`config.mk`:
```
export PLATFORM = asap7
export DESIGN_NAME = wb_cmd_master
export DESIGN_NICKNAME = d
export VERILOG_FILES = /design/src/rtl/wb_cmd_master.sv
export SDC_FILE = /design/constraint.sdc
export NUM_CORES = 1
export LEC_CHECK = 0
export ABC_AREA = 1
export BUFFER_PORTS_ARGS = -buffer_cell BUFx2_ASAP7_75t_R
export CAP_MARGIN = 10
export CORE_ASPECT_RATIO = 1.25
export CORE_MARGIN = 1
export CORE_UTILIZATION = 31
export CORNER = TC
export DETAILED_ROUTE_END_ITERATION = 7
export GPL_ROUTABILITY_DRIVEN = 0
export SKIP_CTS_REPAIR_TIMING = 1
export SLEW_MARGIN = 40
export SYNTH_ARGS = -nofsm -noshare
export SYNTH_HDL_FRONTEND = slang
export SYNTH_SLANG_ARGS = --single-unit
```
`constraint.sdc`:
```
# times in ps, capacitances in fF
create_clock -name wb_clk_i -period 410 [get_ports wb_clk_i]
set_clock_uncertainty 20 [all_clocks]
set_input_delay 123 -clock wb_clk_i [delete_from_list [all_inputs] [get_ports wb_clk_i]]
set_output_delay 123 -clock wb_clk_i [all_outputs]
set_load 5 [all_outputs]
```
`src/rtl/wb_cmd_master.sv`:
```
// -----------------------------------------------------------------------------
// wb_cmd_master
//
// Wishbone classic single-cycle bus master. It takes read/write commands on a
// valid/ready port and runs exactly one Wishbone transaction at a time. It
// returns the read data, or a timeout error, on a valid/ready response port.
// This is the initiator used for on-chip self-test and sequencing of our
// peripherals without involving the management core.
//
// Build option:
//   WB_TIMEOUT_EN  when defined, a 16-bit timeout counter aborts a transaction
//                  that is not acked within TIMEOUT_CYCLES cycles and reports
//                  rsp_err=1. When undefined, the master waits for ack
//                  forever, rsp_err is tied low and TIMEOUT_CYCLES is unused.
//
// Parameters:
//   TIMEOUT_CYCLES  maximum cycles cyc/stb stay high without ack (1..65535)
//
// Ports:
//   wb_clk_i, wb_rst_ni         clock (rising edge), async active-low reset
//   cmd_valid/cmd_ready         command handshake; cmd_ready is high in IDLE
//   cmd_we, cmd_adr, cmd_dat,   command fields: 1 = write, byte address,
//   cmd_sel                     write data, byte selects
//   rsp_valid/rsp_ready         response handshake
//   rsp_dat, rsp_err            read data (0 for writes and errors), timeout
//   wbm_*                       Wishbone master signals
//   busy                        high whenever the FSM is not in IDLE
// -----------------------------------------------------------------------------
module wb_cmd_master #(
  parameter int TIMEOUT_CYCLES = 255
) (
  input  logic        wb_clk_i,
  input  logic        wb_rst_ni,
  // command port
  input  logic        cmd_valid,
  output logic        cmd_ready,
  input  logic        cmd_we,
  input  logic [31:0] cmd_adr,
  input  logic [31:0] cmd_dat,
  input  logic [3:0]  cmd_sel,
  // response port
  output logic        rsp_valid,
  input  logic        rsp_ready,
  output logic [31:0] rsp_dat,
  output logic        rsp_err,
  // Wishbone master
  output logic        wbm_cyc_o,
  output logic        wbm_stb_o,
  output logic        wbm_we_o,
  output logic [3:0]  wbm_sel_o,
  output logic [31:0] wbm_adr_o,
  output logic [31:0] wbm_dat_o,
  input  logic        wbm_ack_i,
  input  logic [31:0] wbm_dat_i,
  // status
  output logic        busy
);

  typedef enum logic [1:0] {
    IDLE = 2'd0,
    BUS  = 2'd1,
    RESP = 2'd2
  } state_t;

  state_t      state_reg;
  logic        busy_reg;
  logic        cyc_reg;
  logic        stb_reg;
  logic        we_reg;
  logic [3:0]  sel_reg;
  logic [31:0] adr_reg;
  logic [31:0] dat_reg;
  logic        rsp_valid_reg;
  logic [31:0] rsp_dat_reg;

  // An out-of-range TIMEOUT_CYCLES would make the 16-bit compare meaningless.
  if (TIMEOUT_CYCLES < 1 || TIMEOUT_CYCLES > 65535) begin : g_bad_timeout
    $error("wb_cmd_master: TIMEOUT_CYCLES must be in 1..65535");
  end

`ifdef WB_TIMEOUT_EN
  // The last BUS edge is the one at which the count equals TIMEOUT_CYCLES-1;
  // together with the entry edge that keeps cyc high for exactly
  // TIMEOUT_CYCLES cycles.
  localparam logic [15:0] TMO_LAST = 16'(TIMEOUT_CYCLES - 1);

  logic [15:0] tmo_cnt_reg;
  logic        rsp_err_reg;
  logic        tmo_hit;

  assign tmo_hit = (tmo_cnt_reg == TMO_LAST);
  assign rsp_err = rsp_err_reg;
`else
  assign rsp_err = 1'b0;
`endif

  always_ff @(posedge wb_clk_i or negedge wb_rst_ni) begin
    if (!wb_rst_ni) begin
      state_reg     <= IDLE;
      busy_reg      <= 1'b0;
      cyc_reg       <= 1'b0;
      stb_reg       <= 1'b0;
      we_reg        <= 1'b0;
      sel_reg       <= 4'h0;
      adr_reg       <= 32'h0;
      dat_reg       <= 32'h0;
      rsp_valid_reg <= 1'b0;
      rsp_dat_reg   <= 32'h0;
`ifdef WB_TIMEOUT_EN
      tmo_cnt_reg   <= 16'h0;
      rsp_err_reg   <= 1'b0;
`endif
    end else begin
      case (state_reg)
        IDLE: begin
          if (cmd_valid) begin
            // Wishbone address/data/select/we are loaded once and held for
            // the whole cycle; they also keep their values after cyc drops.
            we_reg    <= cmd_we;
            adr_reg   <= cmd_adr;
            dat_reg   <= cmd_dat;
            sel_reg   <= cmd_sel;
            cyc_reg   <= 1'b1;
            stb_reg   <= 1'b1;
            busy_reg  <= 1'b1;
            state_reg <= BUS;
`ifdef WB_TIMEOUT_EN
            tmo_cnt_reg <= 16'h0;
`endif
          end
        end

        BUS: begin
          // Ack is tested first so an ack on the timeout edge still succeeds.
          if (wbm_ack_i) begin
            rsp_dat_reg   <= we_reg ? 32'h0 : wbm_dat_i;
            rsp_valid_reg <= 1'b1;
            cyc_reg       <= 1'b0;
            stb_reg       <= 1'b0;
            state_reg     <= RESP;
`ifdef WB_TIMEOUT_EN
            rsp_err_reg   <= 1'b0;
          end else if (tmo_hit) begin
            rsp_dat_reg   <= 32'h0;
            rsp_err_reg   <= 1'b1;
            rsp_valid_reg <= 1'b1;
            cyc_reg       <= 1'b0;
            stb_reg       <= 1'b0;
            state_reg     <= RESP;
          end else begin
            tmo_cnt_reg   <= tmo_cnt_reg + 16'd1;
`endif
          end
        end

        RESP: begin
          // Returning to IDLE here (rather than straight to BUS) means a new
          // command is never taken on the response handshake edge.
          if (rsp_ready) begin
            rsp_valid_reg <= 1'b0;
            busy_reg      <= 1'b0;
            state_reg     <= IDLE;
          end
        end

        default: begin
          state_reg <= IDLE;
          busy_reg  <= 1'b0;
          cyc_reg   <= 1'b0;
          stb_reg   <= 1'b0;
        end
      endcase
    end
  end

  assign cmd_ready = (state_reg == IDLE);
  assign busy      = busy_reg;
  assign wbm_cyc_o = cyc_reg;
  assign wbm_stb_o = stb_reg;
  assign wbm_we_o  = we_reg;
  assign wbm_sel_o = sel_reg;
  assign wbm_adr_o = adr_reg;
  assign wbm_dat_o = dat_reg;
  assign rsp_valid = rsp_valid_reg;
  assign rsp_dat   = rsp_dat_reg;

endmodule

```
==> results of run 1 <==
[synth_stat cells]
| cell | count | area (um^2) |
|---|---|---|
| INVx1 | 108 | 4.72 |
| DFFASRHQNx1 | 106 | 40.2 |
| BUFx2 | 6 | 0.437 |
| BUFx12f | 4 | 1.05 |
| TIELOx1 | 1 | 0.0437 |
| AND3x4 | 1 | 0.204 |
| AND3x1 | 1 | 0.0875 |
| AO21x2 | 10 | 1.02 |
| NOR2x1 | 72 | 6.30 |
| OA21x2 | 1 | 0.102 |
| NOR3x1 | 2 | 0.321 |
| NAND2x2 | 1 | 0.146 |
| BUFx3 | 9 | 0.787 |
| TIEHIx1 | 1 | 0.0437 |
| NAND2x1 | 65 | 5.69 |
| NOR2x2 | 1 | 0.146 |
| AO21x1 | 62 | 5.42 |
| BUFx6f | 5 | 0.729 |
| BUFx4f | 3 | 0.350 |
| OAI21x1 | 34 | 3.97 |
| INVx2 | 2 | 0.117 |
| INVx3 | 1 | 0.0729 |
[metal layers]
metal	GRT usage [%]	part of all wire (%)	vias up
M2	13.2	35	2602
M4	2.70	10	122
M3	12.7	46	321
M7	0	0	-
M6	0	0	0
M5	3.83	8.1	0
M1	-	-	1976
[worst max-delay path: stages (launching register included)]
cell and delay, ps:
DFFASRHQNx1 86, NAND2x2 32, INVx1 16, BUFx2 30
[final cells by class]
cell class              count  area [um^2]  area share, %
tie cells                 107         4.68           4.93
clock inverters             4        0.350          0.369
inverters                 111         4.91           5.18
well taps                 124         3.62           3.81
flip-flops and latches    106         40.2           42.3
multi-input cells         250         23.4           24.7
clock buffers              11         1.06           1.12
repair buffers            222         16.7           17.6
[metrics by stage]
stage	area, um^2	setup WS (ps)	std cells	utilization, %	power [mW]
floorplan	76.5	113	601	-	1.38
global placement	93.5	73.7	920	41.2	1.59
detailed placement	93.5	70.1	920	41.2	1.59
CTS	94.9	32.5	935	41.8	1.74
global route	94.9	24.8	935	41.8	1.79
finish	94.9	36.9	935	41.8	1.72
[kinds of logic after synthesis]
kind of cell | Yosys count | share of synthesized area [%]
AND/OR/NAND/NOR | 143 | 17.9
buffers and inverters | 138 | 11.5
AO/OA/AOI/OAI | 107 | 14.6
flip-flops | 106 | 55.9
other | 2 | 0.122
[power by group]
group	leakage [nW]	internal, mW	switching (mW)
combinational	37.7	0.351	0.617
clock	1.62	0.0494	0.101
sequential	17.8	0.510	0.0909
total	57.1	0.911	0.809
[worst min path at each step]
| stage | startpoint | endpoint | cells after the start |
|---|---|---|---|
| 2_1_floorplan | busy | busy | 1 |
| 3_3_place_gp | busy | busy | 1 |
| 3_5_place_dp | wbm_stb_o | wbm_stb_o | 1 |
| 4_1_cts | busy | busy | 1 |
| 5_1_grt | wbm_stb_o | wbm_stb_o | 1 |
| 6_report | busy | busy | 1 |
==> impl_results.md, run 1 <==
* Die Height at 19.0 um
* Yosys cell types at 22
* Period utilization at 91.0%
* Synth Area per Inst at 0.145 um^2
* Root Driver: BUFx4
* Clk slew on worst S/H paths at 28 ps
* Final setup viols at 0
* Most common cell after layout, fill and taps aside: BUFx2
* CP Launch Point: state_reg[1]
* Total gr overflow at 0
* I/O pins at 213
* Wl on M2 at 557 um
* Minimum clock period at 373 ps
* Maxcap violations at 0
* Reg2reg end: rsp_dat[3]
* # fillers at 1236
* Routed WL per cell at 1.68 um
* CP arrival at 230 ps
* Port buffer count at 211
* Worst-Skew Late Latency at 66 ps
* CP required at 267 ps
* Worst Max-Slew Pin Slew at 134 ps
* Fin Setup TNS at 0 ps
* Final WL at 1580 um
* Static leakage at 57.1 nW
* RSZ-0062 raised after global routing: no
* VDD IR-drop max at 5.19 mV
* Clock Path Buffers at 2
* CTS sink count at 106
* Yosys reg bits at 106
* Site row count at 62
* N_diodes at 0
* Drt pass-1 iters at 2
* R2r startpoint: state_reg[0]
* CTS tree: built
* Worst Setup End Kind: output pin
* CP Class: reg -> out
* Routed Antenna Nets at 0
* Worst hold margin at 35.8 ps
* # DRC at 0
* Synthesized cell area at 71.9 um^2
* Die W at 15.6 um
* First-pass GRT wire length at 2470 um
* Via/cell ratio at 5.37
* Core region area at 227 um^2
* Max-slew violations at 0
* Iter 0 DRT Violations at 132
* Mapped Cells at 496
* CTS Buf Count at 9
* Number of global-route vias before repair at 4902
* Share of the yosys chip area belonging to registers at 55.9%
* Share of cells above drive strength 1 at 31.3%
* Startpoint types: register
* Max_slew headroom at 58.0%
* Most frequent cells in the layout: BUFx2 (212), INVx1 (108), DFFASRHQNx1 (106), TIEHIx1 (106), NOR2x1 (72)
* Total number of yosys warnings at 1
* P per Cell Area at 18100 nW/um^2
* Global Route Usage Sum at 6.56%
* Crit Path Max Fanout at 5
* Via count at 5021
* Post-DP HPWL at 1230 um
* Nets at 913
* CTS H-tree lvls at 3
* Setup crit end: cmd_ready
* Fmax at 2680 MHz
* M3 wire length at 731 um
* Hold Violations, Final at 0
* Largest net degree at the start of global routing at 51
* Routed wl M4 at 159 um
* Die area at 297 um^2
* R2R depth at 6
* Area grow syn2layout at 31.9%
* R2r setup slk at 116 ps
* Hold/Removal Path Class: reg -> reg
* Outcome: finished, final reports clean
* Initial core utilization at 31.7%
(Power assumes the default switching activity.)
==> inputs of run 2 (changes only) <==
--- a/config.mk
+++ b/config.mk
@@ -14,6 +14,7 @@
 export CORNER = TC
 export DETAILED_ROUTE_END_ITERATION = 7
 export GPL_ROUTABILITY_DRIVEN = 0
+export PLACE_DENSITY = 0.68
 export SKIP_CTS_REPAIR_TIMING = 1
 export SLEW_MARGIN = 40
 export SYNTH_ARGS = -nofsm -noshare
==> impl_results.md, run 2 (same netlist as run 1, synthesis figures left out) <==
* Outcome: finished, final reports clean
* I/O pins at 213 (unchanged)
* Share of cells above drive strength 1 at 31.4% (+0.085 points)
* CP required at 267 ps (about the same)
* Worst Setup End Kind: output pin
* Max-slew violations at 0 (unchanged)
* Highest cell delay on the worst timing path at 88 ps (+2 ps)
* Global Route Usage Sum at 6.43% (-0.13 points)
* # DRC at 0 (unchanged)
* Site row count at 62 (unchanged)
* Startpoint types: register
* First-pass GRT wire length at 2470 um (-0.36%)
* Final setup viols at 0 (unchanged)
* Number of global-route vias before repair at 4897 (-0.10%)
* Routed Antenna Nets at 0 (unchanged)
* Filler-free cell count of the finished design at 936 (+0.11%)
* Core region area at 227 um^2 (unchanged)
* Clk slew on worst S/H paths at 32 ps (+3 ps)
* Via/cell ratio at 5.36 (-0.11%)
* CP arrival at 234 ps (+3 ps)
* Port buffer count at 211 (unchanged)
* Hold/Removal Path Class: reg -> reg
* Area grow syn2layout at 33.2%
* Cell Area, Placed at 93.7 um^2 (+0.25%)
* N_diodes at 0 (unchanged)
* Period utilization at 91.8% (+0.84 points)
* Nets at 913 (unchanged)
* Clock Path Buffers at 2 (unchanged)
* Die area at 297 um^2 (unchanged)
* Critical-path top delay cell: DFFASRHQNx1
* Largest net degree at the start of global routing at 45 (-12%)
* Crit Path Max Fanout at 5 (unchanged)
* Finished Cell Area at 95.8 um^2 (+0.95%)
* Iter 0 DRT Violations at 81 (-39%)
* Total gr overflow at 0 (unchanged)
* CTS tree: built
* Die W at 15.6 um (unchanged)
* Root Driver: BUFx4
* Static leakage at 58.1 nW (+1.6%)
* CP Class: reg -> out
* Final WL at 1550 um (-1.7%)
* Count of buffer and inverter cells on the critical path at 2 (unchanged)
* Minimum clock period at 377 ps (+3.46 ps)
* Maxcap violations at 0 (unchanged)
* Hold Violations, Final at 0 (unchanged)
* Post-DP HPWL at 1210 um (-1.9%)
* CP Cell Sequence: NAND2x2 > INVx1 > BUFx2
* Cells after DPL at 920 (unchanged)
* Initial core utilization at 31.7% (unchanged)
* VDD IR-drop max at 6.16 mV (+19%)
* Setup WS pre-CTS at 71.7 ps (+1.62 ps)
* Most frequent cells in the layout: BUFx2 (210), INVx1 (108), DFFASRHQNx1 (106), TIEHIx1 (106), NOR2x1 (72)
* P per Cell Area at 18200 nW/um^2 (+0.22%)
* Routed WL per cell at 1.65 um (-1.8%)
* Setup slack after layout at 33.5 ps (-3.46 ps)
* Worst Max-Slew Pin Slew at 132 ps (-2.53 ps)
* Via count at 5021 (unchanged)
* Most common cell after layout, fill and taps aside: BUFx2
* Fmax at 2660 MHz (-0.92%)
* CTS sink count at 106 (unchanged)
* Worst-Skew Late Latency at 67 ps (about the same)
* Cell family with most CP delay: flip-flops
* Die Height at 19.0 um (unchanged)
* Fin Setup TNS at 0 ps (unchanged)
* Max_slew headroom at 58.8% (+0.79 points)
* CTS H-tree lvls at 3 (unchanged)
* Drt pass-1 iters at 2 (unchanged)
* RSZ-0062 raised after global routing: no
* CTS Buf Count at 9 (unchanged)
-- run 2: area by class of cell --
| class | instances | area (um^2) |
|---|---|---|
| tie | 107 | 4.68 |
| multi-input combinational | 250 | 23.4 |
| sequential | 106 | 40.2 |
| fill | 1207 | 131 |
| inverter | 111 | 4.91 |
| timing repair buffer | 222 | 16.9 |
| tap | 124 | 3.62 |
| clock buffer | 10 | 1.09 |
| clock inverter | 6 | 0.991 |
-- run 2: final timing paths --
kind,startpoint,end,slack [ps],depth (start not counted)
max,state_reg[1],cmd_ready,33,3
min,wbm_stb_o,wbm_stb_o,36,1
max reg2reg,state_reg[1],wbm_adr_o[3],109,5
min reg2reg,wbm_stb_o,wbm_stb_o,36,1
max in group asynchronous,wb_rst_ni,wbm_dat_o[30],230,2
min in group asynchronous,wb_rst_ni,rsp_dat[29],39,1
-- run 2: through the flow --
stage	util [%]	hold slack [ps]	power [mW]
6_report	42.2	36.0	1.74
5_1_grt	42.2	36.5	1.81
4_1_cts	42.2	36.8	1.76
3_5_place_dp	41.3	37.4	1.59
3_3_place_gp	41.3	37.0	1.59
2_1_floorplan	-	34.8	1.38
-- run 2: per-layer routing --
| metal | GRT usage, % | vias to the layer above | part of all wire [%] | routed length (um) |
|---|---|---|---|---|
| M4 | 2.66 | 134 | 11 | 173 |
| M1 | - | 1977 | - | - |
| M5 | 3.59 | 0 | 8.8 | 136 |
| M6 | 0 | 0 | 0 | 0 |
| M2 | 13.6 | 2587 | 35 | 540 |
| M7 | 0 | - | 0 | 0 |
| M3 | 12.0 | 323 | 45 | 699 |
-- run 2: where the power goes --
part	internal (mW)	total, mW	switching, mW
Combinational	0.355	0.970	0.614
Clock	0.0568	0.167	0.110
Sequential	0.510	0.603	0.0931
Total	0.922	1.74	0.818
==> inputs of run 3 (changes only) <==
--- a/config.mk
+++ b/config.mk
@@ -5,7 +5,6 @@
 export SDC_FILE = /design/constraint.sdc
 export NUM_CORES = 1
 export LEC_CHECK = 0
-export ABC_AREA = 1
 export BUFFER_PORTS_ARGS = -buffer_cell BUFx2_ASAP7_75t_R
 export CAP_MARGIN = 10
 export CORE_ASPECT_RATIO = 1.25
==> impl_results.md, run 3 <==
* Worst Setup End Kind: output pin
* CTS H-tree lvls at 3 (unchanged)
* Via/cell ratio at 5.74 (+7.1%)
* Worst hold margin at 36.5 ps (+0.488 ps)
* M3 wire length at 708 um (+1.3%)
* Iter 0 DRT Violations at 202 (+150%)
* Clock Path Buffers at 2 (unchanged)
* Compound-Gate Fraction of Synth Area at 14.2% (-0.42 points)
* Fmax at 2650 MHz (-0.23%)
* Maxcap violations at 0 (unchanged)
* Share of the yosys chip area belonging to registers at 58.2% (+2.4 points)
* Via count at 5153 (+2.6%)
* CP Class: reg -> out
* Most common cell after layout, fill and taps aside: BUFx2
* Share of the synthesized area in the top cell type at 58.2% (+2.4 points)
* Top post-synthesis cells by area: DFFASRHQNx1 (58%), AO21x1 (13%), NOR2x1 (8.7%)
* Routed wl M4 at 193 um (+12%)
* Die W at 15.3 um (-1.8%)
* Final setup viols at 0 (unchanged)
* I/O pins at 213 (unchanged)
* Port buffer count at 211 (unchanged)
* Area grow syn2layout at 33.0%
* CP required at 267 ps (about the same)
* Global Route Usage Sum at 6.76% (+0.33 points)
* Register area at 40.2 um^2 (unchanged)
* Tot Pwr at 1.63 mW (-6.3%)
* Minimum clock period at 377 ps (+0.870 ps)
* R2r startpoint: state_reg[0]
* Asr flop ratio synth at 100% (unchanged)
* Die area at 287 um^2 (-3.6%)
* P per Cell Area at 17700 nW/um^2 (-2.3%)
* Simple-gate share of the synthesized area at 15.0% (-3.0 points)
* Most used DFF post-synth: DFFASRHQNx1
* # DRC at 0 (unchanged)
* Wl on M2 at 555 um (+2.8%)
* Total number of yosys warnings at 1 (unchanged)
* Share of cells above drive strength 1 at 31.6% (+0.21 points)
* Mapped Cells at 465 (-6.3%)
* R2r setup slk at 121 ps (+12 ps)
* Synthesized cell area at 69.0 um^2 (-4.1%)
* Core region area at 219 um^2 (-3.6%)
* CP arrival at 234 ps (about the same)
* Root Driver: BUFx4
* VDD IR-drop max at 4.16 mV (-32%)
* Final WL at 1590 um (+2.8%)
* Site row count at 61 (-1.6%)
* Area leader, netlist: DFFASRHQNx1
* Hold Violations, Final at 0 (unchanged)
* Routed Antenna Nets at 0 (unchanged)
* Reg2reg end: wbm_dat_o[7]
* Most frequent cell after synthesis: INVx1
* Drt pass-1 iters at 3 (+1)
* Total gr overflow at 0 (unchanged)
* Hold/Removal Path Class: in -> async
* # fillers at 1152 (-4.6%)
* Worst Max-Slew Pin Slew at 124 ps (-8.19 ps)
* CTS Buf Count at 9 (unchanged)
* Yosys cell types at 19 (-14%)
* Largest family of logic cells by synthesized area: simple AND/OR/NAND/NOR gates
* CTS tree: built
* N_diodes at 0 (unchanged)
* Clk slew on worst S/H paths at 30 ps (-2 ps)
* Worst-Skew Late Latency at 68 ps (about the same)
* Routed WL per cell at 1.78 um (+7.3%)
* Fin Setup TNS at 0 ps (unchanged)
* Yosys reg bits at 106 (unchanged)
* Adder-Cell Fraction of Synth Area at 0% (unchanged)
* Area of the multi-input gates at 20.1 um^2 (-14%)
* Largest net degree at the start of global routing at 43 (-4.4%)
* RSZ-0062 raised after global routing: no
* R2R depth at 4 (-1)
* XOR/XNOR Fraction of Synth Area at 0% (unchanged)
* Period utilization at 92.0% (+0.21 points)
* CTS sink count at 106 (unchanged)
* Max_slew headroom at 61.4% (+2.6 points)
* Static leakage at 55.6 nW (-4.2%)
* Synth Area per Inst at 0.148 um^2 (+2.3%)
* Post-DP HPWL at 1230 um (+1.8%)
* Max-slew violations at 0 (unchanged)
* Crit Path Max Fanout at 17 (+12)
* First-pass GRT wire length at 2450 um (-0.73%)
* Most frequent cells in the layout: BUFx2 (210), INVx1 (107), DFFASRHQNx1 (106), TIEHIx1 (106), AO21x1 (103)
* Nets at 877 (-3.9%)
* Commonest cells in the netlist: INVx1 (107), DFFASRHQNx1 (106), AO21x1 (103)
* Die Height at 18.7 um (-1.8%)
* Initial core utilization at 31.5% (-0.16 points)
* Startpoint types: register
* Number of global-route vias before repair at 4940 (+0.88%)
* Outcome: finished, final reports clean
==> run 3: changes by cell type in the layout (fill, tap and decap cells not counted), moves of 3 or more <==
cell	delta
OA21x2	+3
OAI21x1	-34
BUFx3	+3
AO21x2	-10
AND5x1	+32
NOR2x1	-3
NAND2x1	-64
AO21x1	+41
==> run 3: routing by layer <==
layer | part of all wire [%] | GRT usage, % | up-vias
M7 | 0 | 0 | -
M6 | 0 | 0 | 0
M5 | 8.5 | 3.76 | 0
M4 | 12 | 3.78 | 129
M3 | 44 | 12.4 | 319
M2 | 35 | 13.8 | 2733
M1 | - | - | 1972
==> run 3: cell type report <==
| type | instances | area share [%] |
|---|---|---|
| sequential | 106 | 43.8 |
| multi-input combinational | 216 | 21.9 |
| timing repair buffer | 223 | 18.3 |
| inverter | 108 | 5.16 |
| tie | 107 | 5.10 |
| tap | 122 | 3.87 |
| clock buffer | 12 | 1.64 |
| clock inverter | 3 | 0.270 |
==> run 3: where the power goes <==
| part | switching [mW] | internal (mW) | total [mW] |
|---|---|---|---|
| logic | 0.543 | 0.335 | 0.878 |
| clock network | 0.0982 | 0.0717 | 0.170 |
| registers | 0.0886 | 0.493 | 0.582 |
| total | 0.729 | 0.900 | 1.63 |
==> run 3: kinds of logic (layout without fill, tap and decap cells) <==
kind of cell           Yosys count  in the layout
buffers and inverters          141            346
other                            2            107
AOI/OAI and AO/OA              110            110
and+or+nand+nor                106            106
DFF                            106            106
==> run 3: how the worst max path moves through the flow <==
stage | from | to | slack, ps | depth (start not counted)
after floorplan | wbm_we_o | wbm_we_o | 130 | 2
after global placement | cmd_valid | wbm_dat_o[16] | 84 | 5
after detailed placement | cmd_valid | wbm_dat_o[5] | 79 | 4
after CTS | state_reg[1] | cmd_ready | 27 | 3
after global routing | state_reg[1] | cmd_ready | 17 | 3
final | state_reg[1] | cmd_ready | 33 | 3
==> run 3: through the flow <==
stage | worst slack, ps | utilization, % | instance area [um^2] | cells
2_1_floorplan | 130 | - | 73.6 | 570
3_3_place_gp | 83.8 | 41.2 | 90.1 | 882
3_5_place_dp | 79.2 | 41.2 | 90.1 | 882
4_1_cts | 27.4 | 42.0 | 91.8 | 897
5_1_grt | 16.5 | 42.0 | 91.8 | 897
6_report | 32.6 | 42.0 | 91.8 | 897
==> run 3: worst max-delay path, stage by stage, from the launching register on <==
cell	delay, ps
DFFASRHQNx1	73
BUFx3	38
AND2x2	28
BUFx2	27
